**src/rtl/sec_counter.sv**
```systemverilog
// Stopwatch time base: divides clk to a 1 Hz tick and keeps a BCD MM:SS count.
// The count is cleared, run or held according to the control FSM's en code.
module sec_counter #(
    parameter int CLK_DIV = 50_000_000,
    parameter int PRESC_W = 26
) (
    input  logic       clk,
    input  logic       reset,
    input  logic [1:0] en,
    output logic [3:0] sec_ones,
    output logic [3:0] sec_tens,
    output logic [3:0] min_ones,
    output logic [3:0] min_tens,
    output logic       tick,
    output logic       wrap,
    output logic       running
);

    typedef enum logic [1:0] {
        MODE_CLEAR,
        MODE_RUN,
        MODE_HOLD
    } mode_t;

    localparam logic [PRESC_W-1:0] TERM = PRESC_W'(CLK_DIV - 1);

    logic [PRESC_W-1:0] presc;
    mode_t              mode;
    logic               terminal;
    logic               c_sec_ones;
    logic               c_sec_tens;
    logic               c_min_ones;
    logic               at_max;
    logic [3:0]         nxt_sec_ones;
    logic [3:0]         nxt_sec_tens;
    logic [3:0]         nxt_min_ones;
    logic [3:0]         nxt_min_tens;

    // 2'b11 is not a defined command, so it falls back to CLEAR.
    always_comb begin
        unique case (en)
            2'b01:   mode = MODE_RUN;
            2'b10:   mode = MODE_HOLD;
            default: mode = MODE_CLEAR;
        endcase
    end

    assign terminal = (presc == TERM);

    // Each digit rolls at or above its limit so it can never leave its range.
    always_comb begin
        c_sec_ones   = (sec_ones >= 4'd9);
        c_sec_tens   = c_sec_ones && (sec_tens >= 4'd5);
        c_min_ones   = c_sec_tens && (min_ones >= 4'd9);
        at_max       = c_min_ones && (min_tens >= 4'd5);

        nxt_sec_ones = c_sec_ones ? '0 : sec_ones + 4'd1;
        nxt_sec_tens = sec_tens;
        nxt_min_ones = min_ones;
        nxt_min_tens = min_tens;
        if (c_sec_ones) begin
            nxt_sec_tens = c_sec_tens ? '0 : sec_tens + 4'd1;
        end
        if (c_sec_tens) begin
            nxt_min_ones = c_min_ones ? '0 : min_ones + 4'd1;
        end
        if (c_min_ones) begin
            nxt_min_tens = at_max ? '0 : min_tens + 4'd1;
        end
    end

    always_ff @(posedge clk or posedge reset) begin
        if (reset) begin
            presc    <= '0;
            sec_ones <= '0;
            sec_tens <= '0;
            min_ones <= '0;
            min_tens <= '0;
            tick     <= 1'b0;
            wrap     <= 1'b0;
            running  <= 1'b0;
        end else begin
            running <= (mode == MODE_RUN);
            tick    <= 1'b0;
            wrap    <= 1'b0;
            unique case (mode)
                MODE_RUN: begin
                    if (terminal) begin
                        presc    <= '0;
                        sec_ones <= nxt_sec_ones;
                        sec_tens <= nxt_sec_tens;
                        min_ones <= nxt_min_ones;
                        min_tens <= nxt_min_tens;
                        tick     <= 1'b1;
                        wrap     <= at_max;
                    end else begin
                        presc <= presc + PRESC_W'(1);
                    end
                end
                // Prescaler is frozen too, so the partial second survives a hold.
                MODE_HOLD: begin
                end
                default: begin
                    presc    <= '0;
                    sec_ones <= '0;
                    sec_tens <= '0;
                    min_ones <= '0;
                    min_tens <= '0;
                end
            endcase
        end
    end

endmodule
```
**config.mk**
```make
export PLATFORM = ihp-sg13g2
export DESIGN_NAME = sec_counter
export DESIGN_NICKNAME = d
export VERILOG_FILES = /design/src/rtl/sec_counter.sv
export SDC_FILE = /design/constraint.sdc
export NUM_CORES = 1
export LEC_CHECK = 0
export BUFFER_PORTS_ARGS = -buffer_cell sg13g2_buf_2
export CAP_MARGIN = 40
export CORE_MARGIN = 25
export CORE_UTILIZATION = 45
export DETAILED_ROUTE_END_ITERATION = 16
export PLACE_DENSITY = 0.77
export SLEW_MARGIN = 25
export SYNTH_ARGS = -nofsm -noshare
export SYNTH_HDL_FRONTEND = slang
export SYNTH_SLANG_ARGS = --single-unit
```
**constraint.sdc**
```tcl
create_clock -name clk -period 1.55 [get_ports clk]
set_input_delay 0.2325 -clock clk [delete_from_list [all_inputs] [get_ports clk]]
set_output_delay 0.2325 -clock clk [all_outputs]
set_load 0.005 [all_outputs]
```
==> results of run 1 <==
logic make-up after synthesis:
logic type / count (synthesis) / synth area share (%)
buffers and inverters: 28 / 4.05
muxes: 2 / 0.810
DFF: 45 / 49.2
xor gates and xnor gates: 12 / 3.89
AOI/OAI and AO/OA: 72 / 15.8
and+or+nand+nor: 127 / 26.3
worst max-delay path, stage by stage, from the launching register on:
cell      delay [ps]
dfrbpq_2         210
and4_2           210
nand4_1          120
buf_2            120
or4_1            270
o21ai_1          150
nand4_1          140
a22oi_1          110
sequential cells by signal, summed over array words and instances (netlist names):
name      cells
min_ones      4
presc        26
sec_tens      4
min_tens      4
tick          1
wrap          1
sec_ones      4
running       1
path summary, 6_finish.rpt:
check | startpoint | endpoint | slack [ps] | depth (start not counted)
worst max-delay path | presc[3]$_DFFE_PP0N_ | min_tens[2]$_DFFE_PP0P_ | 90 | 7
worst min-delay path | min_tens[3]$_DFFE_PP0P_ | min_tens[3]$_DFFE_PP0P_ | 280 | 2
worst max register to register | presc[3]$_DFFE_PP0N_ | min_tens[2]$_DFFE_PP0P_ | 90 | 7
worst min register to register | min_tens[3]$_DFFE_PP0P_ | min_tens[3]$_DFFE_PP0P_ | 280 | 2
max in group asynchronous | reset | presc[20]$_DFFE_PP0N_ | 830 | 4
min in group asynchronous | reset | presc[24]$_DFFE_PP0N_ | 330 | 2
cell usage in the layout (no fill, tap or decap):
cell	synthesis	layout
nand2b_1	6	6
nor4_1	5	4
dfrbpq_2	0	1
or2_1	3	3
a21oi_2	1	1
a221oi_1	1	1
and4_2	1	1
nor4_2	4	5
buf_1	7	38
nand3b_1	1	1
buf_2	2	29
and2_1	8	8
or4_1	2	2
a21o_1	9	9
nor2_1	18	18
nand3_1	9	9
buf_4	1	9
xor2_1	8	8
o21ai_1	42	42
inv_1	18	21
nor3_1	13	13
dfrbpq_1	45	44
and3_1	2	2
nand4_1	16	16
xnor2_1	4	4
nor2b_1	3	3
nand2_1	35	35
nor2b_2	1	1
a22oi_1	6	6
a21oi_1	13	13
mux2_1	2	2
area by class of cell:
class / count / area, um^2
fillers: 560 / 4620
flip-flops and latches: 45 / 2210
multi-input cells: 213 / 2110
repair buffers: 67 / 539
clock buffers: 9 / 131
inverters: 18 / 98.0
clock inverters: 3 / 16.3
per-stage QoR:
stage | std cells | worst slack (ps) | hold WS [ps] | util, % | instance area [um^2]
floorplan | 286 | 95.8 | 264 | - | 4480
global placement | 338 | 79.8 | 273 | 50.4 | 4900
detailed placement | 338 | 27.7 | 277 | 50.4 | 4900
CTS | 350 | 10.4 | 290 | 51.9 | 5040
global route | 355 | 6.07 | 314 | 52.4 | 5100
finish | 355 | 89.5 | 282 | 52.4 | 5100
repair_timing:
action	4_1_cts	5_1_grt
hold buffers	0	0
gates resized for setup	0	3
setup buffers	0	5
setup endpoints to repair	0	19
power by group through the flow:
stage / logic [mW] / clock network [mW] / registers [mW]
detailed placement: 0.0950 / 0 / 1.60
floorplan: 0.0558 / 0 / 1.60
global placement: 0.0932 / 0 / 1.60
global route: 0.106 / 0.539 / 1.58
CTS: 0.0956 / 0.488 / 1.58
finish: 0.0963 / 0.477 / 1.58
routing by layer:
layer | vias to the layer above | track usage (%)
Metal1 | 1190 | -
Metal2 | 1056 | 13.5
Metal3 | 50 | 8.45
Metal4 | 0 | 0
Metal5 | - | 0
==> metrics.md, run 1 <==
| Metric | Value |
|---|---|
| CTS tree | built |
| Cell Rows | 26 |
| Clock transition at path regs | 40 ps |
| IO Pins | 23 |
| Top-area cell type share of the netlist area | roughly 49% |
| Worst slew margin | between 80% and 90% |
| Vias | 2296 |
| Count leader, synth | dfrbpq_1 |
| WL per Instance | 23.8 um |
| Post-synth top cells | 45 x dfrbpq_1, 42 x o21ai_1, 35 x nand2_1, 18 x inv_1, 18 x nor2_1 |
| CP Capture Type | flop |
| Critical path arrival | around 1600 ps |
| Vias per inst | 6.47 |
| Clk buf depth | 2 |
| Req. time, crit path | approximately 1700 ps |
| Psw | around 0.33 mW |
| Core area | 9720 um^2 |
| Combinational share of power | ~4.5% |
| Crit Path Max Fanout | 5 |
| Final period util | between 90 and 100% |
| DIE AREA | around 22000 um^2 |
| Setup TNS | 0 ps |
| Die height | ~150 um |
| Tap cell count | 0 |
| Worst setup SP type | flop |
| Slew @ Worst Pin | approximately 380 ps |
| Clock Latency Late Sink | 230 ps |
| Routed Antenna Nets | 0 |
| Die width | 150 um |
| Remaining Overflow, GRT | 0 |
| Wire length on Metal4 | roughly 230 um |
| Hpwl dp | ~6500 um |
| P&R area growth vs syn | 13.7% |
| Share of cells above drive strength 1 | approximately an eighth |
| TritonCTS Buffers | 9 |
| Global-route wire length before repair | between 10000 and 15000 um |
| Final hold vios | 0 |
| Synthesized Nets | just under 300 |
| H-Tree Depth | 3 |
| Initial antenna violation count | 0 |
| DR iter-0 viols | 169 |
| Post-route DRC | 0 |
| Status | complete, no violations |
| Maxcap violations | 0 |
| Number of global-route vias before repair | between 2000 and 2500 |
| RSZ-0062 raised after global routing | false |
| Clock sink total | 45 |
| GRT Resource Usage Total | roughly 5.3% |
| Clock Skew | roughly 9.7 ps |
| Diode count | 0 |
| Count of cell types in the netlist | 30 |
| Root Buffer | buf_4 |
| Initial core utilization | a little under half |
| PD cells | between 400 and 500 nW/um^2 |
| Top_reg_cell synth | dfrbpq_1 |
| Final #Nets | 358 |
| Routed WL | between 8000 and 9000 um |
| Slew Limit Fails | 0 |
| Metal3 WL | 3810 um |
| Metal2 WL | 4400 um |
| Crit path time final | ~1500 ps |
| Worst vdd ir | around 0.003 V |
| Flop and latch count out of synthesis | 45 |
| Largest net degree at the start of global routing | 9 |
| Syn avg cell area | between 15 and 20 um^2 |
| Pint | about 1.8 mW |
| PnR Total Power | 2.15 mW |
| Switching Fraction | 15.3% |
| Synth area leader | dfrbpq_1 |
| Drt first pass iters | 4 |
| Ys Warns | 1 |
| DR top layer | Metal4 |
| Top post-synthesis cells by area | dfrbpq_1 49%, o21ai_1 8.5%, nand2_1 5.7% |
| Register area share after synthesis | between 40% and 50% |
| Max-fanout violation count | 0 |
| RePlAce Congestion | 0.470 |
| Max Clk Rate | 685 MHz |
| Mapped Cells | between 200 and 300 |
| Seq pwr share | around three quarters |
| Min-delay worst type | flop to flop |
| Pleak | slightly above 300 nW |
| Clk network pwr share | 22.2% |
| Critical path class | flop to flop |
| Post-synth design cell area | 4480 um^2 |
| Final setup violation count | 0 |
| PortBufs | 22 |
Power figures use the tool's default switching activity.
==> inputs of run 2 (changes only) <==
Settings changed: PLACE_DENSITY 0.77 to 0.74.
Clock period 1.55 ns to 1.8 ns, I/O delays scaled along.
==> run 2 against run 1 <==
Against the previous run:
- setup slack improved by 65 ps
- register-to-register slack improved by 70 ps
- clock skew decreased by 5.7 ps
- sequential power is 14% lower
- clock power decreased by 15%
- core utilization shrank 2.1 points
- die area stayed put
- global-route usage decreased by 0.30 points
- largest power group unchanged
- combinational power decreased by 23%
- non-clock buffer count is 25 lower
- cell count shrank 7.0%
- design area fell by 4.0%
==> metrics.md, run 2 (synthesized netlist as in run 1, its figures left out) <==
| Metric | Value |
|---|---|
| Clk buf depth | 2 |
| Metal2 WL | ~4100 um |
| Worst hold start | en[0] |
| Reg2Reg Launch Point | presc[0]$_DFFE_PP0N_ |
| Final Cell Area | a little under 5000 um^2 |
| Drt first pass iters | 4 |
| Clock transition at path regs | roughly 50 ps |
| Worst setup SP type | flop |
| Diode count | 0 |
| DR iter-0 viols | approximately 150 |
| Seq pwr share | about three quarters |
| Metal3 WL | ~3600 um |
| Final setup violation count | 0 |
| Slew @ Worst Pin | between 300 and 400 ps |
| Final #Nets | ~330 |
| Final period util | approximately 90% |
| WL per Instance | about 24 um |
| Global-route wire length before repair | around 13000 um |
| Cts hold-fix bufs | 0 |
| Routed WL | between 7000 and 8000 um |
| Setup ws final | between 150 and 200 ps |
| Worst slew margin | around 85% |
| Setup TNS | 0 ps |
| DIE AREA | 22400 um^2 |
| Vias | 2174 |
| Wire length on Metal4 | about 210 um |
| RePlAce Congestion | approximately 0.5 |
| Commonest non-fill, non-tap cells in the layout | 45 x dfrbpq_1, 42 x o21ai_1, 35 x nand2_1, 25 x buf_2, 21 x inv_1 |
| Max reg flops | 26 |
| Final hold vios | 0 |
| IO Pins | 23 |
| TritonCTS Buffers | 9 |
| Number of global-route vias before repair | ~2200 |
| Status | complete, no violations |
| Initial core utilization | 46.1% |
| Remaining Overflow, GRT | 0 |
| Clock sink total | 45 |
| Core area | between 9000 and 10000 um^2 |
| Pre-CTS setup slack | 162 ps |
| Pint | 1.57 mW |
| Routed Antenna Nets | 0 |
| DR top layer | Metal5 |
| Clk network pwr share | between 20% and 30% |
| Maxcap violations | 0 |
| Req. time, crit path | about 1900 ps |
| Post-route DRC | 0 |
| Combinational share of power | 4.0% |
| Clock Skew | approximately 4 ps |
| Largest net degree at the start of global routing | 9 |
| Critical path class | flop to flop |
| GRT Resource Usage Total | 5.04% |
| Multi-input logic area | ~2100 um^2 |
| Switching Fraction | 14.9% |
| Critical Path Start | presc[0]$_DFFE_PP0N_ |
| Pleak | 316 nW |
| Initial antenna violation count | 0 |
| Slew Limit Fails | 0 |
| Die width | between 100 and 150 um |
| FF/Latch Area | about 2200 um^2 |
| Filler Cell Count | 577 |
| PnR Total Power | 1.84 mW |
| Root Buffer | buf_4 |
| Worst reg-to-reg setup slack | approximately 150 ps |
| Share of cells above drive strength 1 | between 10% and 20% |
| PortBufs | 22 |
| Max-fanout violation count | 0 |
| Cell Rows | 26 |
| Placed Instance Area | between 4000 and 5000 um^2 |
| RSZ-0062 raised after global routing | false |
| Die height | between 100 and 150 um |
| Min-delay worst type | input pin to flop |
| H-Tree Depth | 3 |
| Crit Path Max Fanout | 7 |
| Utilization after layout | 50.4% |
| PD cells | 376 nW/um^2 |
| Crit path time final | 1650 ps |
| Psw | approximately 0.27 mW |
| Worst vdd ir | 0.00305 V |
| CP Capture Type | flop |
| Critical path arrival | ~1700 ps |
| Hpwl dp | 5990 um |
| Vias per inst | approximately 6.6 |
| Clock Latency Late Sink | 230 ps |
| CTS tree | built |
| P&R area growth vs syn | 9.23% |
| Tap cell count | 0 |
| Max Clk Rate | between 600 and 700 MHz |
| Commonest non-fill, non-tap cell in the layout | dfrbpq_1 |
| Top reg by flops | presc |
run 2: final timing paths:
path	end	cells past startpoint
worst min register to register	min_tens[3]$_DFFE_PP0P_	2
max in group asynchronous	presc[21]$_DFFE_PP0N_	4
worst min-delay path	sec_ones[1]$_DFFE_PP0P_	4
min in group asynchronous	presc[3]$_DFFE_PP0N_	2
worst max register to register	min_ones[3]$_DFFE_PP0P_	6
worst max-delay path	min_ones[3]$_DFFE_PP0P_	6
run 2: critical path, stage by stage, from the launching register on:
cell	delay [ps]
dfrbpq_1	250
and4_2	230
nand4_1	270
or4_1	350
a21oi_2	150
nand4_1	150
a22oi_1	110
run 2: area by class of cell:
type | instances | area share [%]
clock buffers | 9 | 2.67
clock inverters | 3 | 0.334
inverters | 18 | 2.00
multi-input cells | 213 | 42.8
flip-flops and latches | 45 | 45.0
repair buffers | 42 | 7.15
run 2: metal layers:
layer | global-route usage (%) | vias up
Metal5 | 0 | -
Metal4 | 0 | 2
Metal3 | 8.26 | 38
Metal2 | 12.3 | 1002
Metal1 | - | 1132
run 2: metrics by stage:
stage | cells | hold slack, ps
floorplan | 286 | 264
global placement | 316 | 285
detailed placement | 316 | 278
CTS | 328 | 261
global route | 330 | 264
finish | 330 | 270
run 2: timing repair:
item,in CTS,in global routing
endpoints found under the setup margin,0,2
resized for setup,0,0
setup buffers,0,2
run 2: power groups by stage:
stage,registers (mW),clock network [mW],logic [mW]
2_1_floorplan,1.38,0,0.0480
3_3_place_gp,1.38,0,0.0726
3_5_place_dp,1.38,0,0.0743
4_1_cts,1.36,0.418,0.0746
5_1_grt,1.36,0.451,0.0834
6_report,1.36,0.406,0.0739
==> inputs of run 3 (changes only) <==
Clock period 1.8 ns to 1.6 ns, I/O delays scaled along.
==> run 3 against run 2 <==
Against the previous run:
- global-route usage is 0.47 points higher
- non-clock buffer count rose by 26
- register-to-register slack got worse by 50 ps
- largest power group unchanged
- sequential share of layout area down 1.7 points
- worst hold slack improved by 15 ps
- setup slack worse by 53 ps
- critical path type unchanged
- die area unchanged
- clock skew rose by 2.1 ps
- clock power up 13%
- combinational power increased by 25%
==> metrics.md, run 3 (synthesized netlist as in run 1, its figures left out) <==
| Metric | Value |
|---|---|
| Pre-CTS setup slack | roughly 60 ps |
| PD cells | approximately 400 nW/um^2 |
| Pleak | 307 nW |
| CP max stage delay | around 280 ps |
| Global-route wire length before repair | about 14000 um |
| Cell mode on critical path | nand4_1 |
| Post-route DRC | 0 |
| CTS tree | built |
| Crit path max-delay family | simple AND/OR/NAND/NOR gates |
| Commonest non-fill, non-tap cell in the layout | dfrbpq_1 |
| Cell Rows | 26 |
| Psw | approximately 0.31 mW |
| Top reg by flops | presc |
| Core area | 9720 um^2 |
| Clock transition at path regs | 50 ps |
| Worst r2r path cells | 7 |
| P&R area growth vs syn | 13.6% |
| Final setup violation count | 0 |
| DR iter-0 viols | about 180 |
| Hpwl dp | roughly 6400 um |
| Remaining Overflow, GRT | 0 |
| Initial antenna violation count | 0 |
| Switching Fraction | 15.1% |
| Crit path time final | ~1500 ps |
| Share of cells above drive strength 1 | 12.1% |
| Largest net degree at the start of global routing | 9 |
| Tap cell count | 0 |
| Root Buffer | buf_4 |
| CP Capture Type | flop |
| Initial core utilization | 46.1% |
| Routed WL | around 8400 um |
| Slew @ Worst Pin | approximately 390 ps |
| Cts hold-fix bufs | 0 |
| Die height | approximately 150 um |
| Reg2Reg Launch Point | presc[2]$_DFFE_PP0N_ |
| Clock sink total | 45 |
| Clk network pwr share | 22.0% |
| Critical R2R Capture | sec_tens[2]$_DFFE_PP0P_ |
| Worst slew margin | a little over four fifths |
| Maxcap violations | 0 |
| Die width | about 150 um |
| Drt first pass iters | 4 |
| Seq pwr share | around three quarters |
| Pint | 1.77 mW |
| Clk buf depth | 2 |
| Crit Path Max Fanout | 5 |
| Max Clk Rate | around 670 MHz |
| RePlAce Congestion | slightly below 0.5 |
| Routed Antenna Nets | 0 |
| Cell chain of the critical path | and4_2 -> nand4_1 -> buf_2 -> or4_1 -> nor4_2 -> nand4_1 -> nand2_1 |
| Worst hold endpoint | min_tens[3]$_DFFE_PP0P_ |
| Max-fanout violation count | 0 |
| Worst reg-to-reg setup slack | 100 ps |
| RSZ-0062 raised after global routing | false |
| Worst vdd ir | ~0.0046 V |
| IO Pins | 23 |
| Final period util | 93.7% |
| Diode count | 0 |
| Critical path class | flop to flop |
| Critical path arrival | 1620 ps |
| Critical Path Start | presc[2]$_DFFE_PP0N_ |
| PortBufs | 22 |
| Worst setup SP type | flop |
| Clock Latency Late Sink | between 200 and 250 ps |
| GRT Resource Usage Total | about 5.5% |
| Number of global-route vias before repair | between 2000 and 2500 |
| Crit path buf inv count | 1 |
| WL per Instance | approximately 24 um |
| Min-delay worst type | flop to flop |
| Max reg flops | 26 |
| Req. time, crit path | around 1700 ps |
| Commonest non-fill, non-tap cells in the layout | 45 x dfrbpq_1, 42 x o21ai_1, 42 x buf_1, 35 x nand2_1, 26 x buf_2 |
| Worst hold start | min_tens[3]$_DFFE_PP0P_ |
| Final Cell Area | just over 5000 um^2 |
| Hold Crit Depth | 2 |
| CP max stage cell | or4_1 |
| Vias | ~2300 |
| Placed Instance Area | between 4000 and 5000 um^2 |
| TritonCTS Buffers | 9 |
| Vias per inst | roughly 6.5 |
| H-Tree Depth | 3 |
| Combinational share of power | around 4.5% |
| Slew Limit Fails | 0 |
| DIE AREA | between 20000 and 25000 um^2 |
| Status | complete, no violations |
| Setup TNS | 0 ps |
| Setup ws final | between 100 and 150 ps |
| Final #Nets | ~360 |
| Final hold vios | 0 |
| Clock Skew | around 6.1 ps |
run 3: cell count changes in the layout (fill, tap and decap cells not counted):
cell	change
a21oi_1	-1
buf_2	+1
a21oi_2	+1
buf_1	+25
run 3: worst register-to-register path: cells and delay by family (launching register included):
family | cells | stage delay [ps]
buf+inv | 1 | 110
simple gates | 6 | 1030
flops | 1 | 230
run 3: cell type report:
type | count | area (um^2)
multi-input cells | 213 | 2100
fillers | 570 | 4630
flip-flops and latches | 45 | 2200
inverters | 18 | 98.0
repair buffers | 68 | 541
clock inverters | 3 | 16.3
clock buffers | 9 | 131
run 3: worst max path at each step:
| stage | endpoint | slack [ps] | cells past startpoint |
|---|---|---|---|
| global placement | min_ones[2]$_DFFE_PP0P_ | 130 | 6 |
| global route | sec_tens[2]$_DFFE_PP0P_ | 20 | 8 |
| finish | sec_tens[2]$_DFFE_PP0P_ | 100 | 7 |
| detailed placement | min_ones[2]$_DFFE_PP0P_ | 60 | 6 |
| CTS | min_ones[2]$_DFFE_PP0P_ | 50 | 6 |
| floorplan | min_ones[3]$_DFFE_PP0P_ | 150 | 7 |
run 3: repair_timing:
action                                  in CTS  in global routing
endpoints found under the setup margin       0                 13
gates resized for setup                      0                  1
setup buffers                                0                 13
run 3: metrics by stage:
| stage | hold slack (ps) | power (mW) | utilization, % | instances |
|---|---|---|---|---|
| after floorplan | 264 | 1.61 | - | 286 |
| after global placement | 276 | 1.64 | 49.8 | 331 |
| after detailed placement | 272 | 1.64 | 49.8 | 331 |
| after CTS | 286 | 2.09 | 51.3 | 343 |
| after global routing | 305 | 2.15 | 52.4 | 356 |
| final | 285 | 2.08 | 52.4 | 356 |
run 3: power by group through the flow:
stage                     combinational (mW)  sequential (mW)  clock, mW
final                                 0.0926             1.53      0.458
after global routing                   0.105             1.53      0.521
after floorplan                       0.0540             1.55          0
after global placement                0.0895             1.55          0
after detailed placement              0.0927             1.55          0
after CTS                             0.0931             1.53      0.470
run 3: layer usage:
| layer | global-route usage [%] | vias to the layer above | routed length, um |
|---|---|---|---|
| Metal3 | 8.34 | 54 | 3680 |
| Metal1 | - | 1188 | - |
| Metal5 | 0 | - | 0 |
| Metal2 | 14.4 | 1072 | 4550 |
| Metal4 | 0 | 0 | 197 |
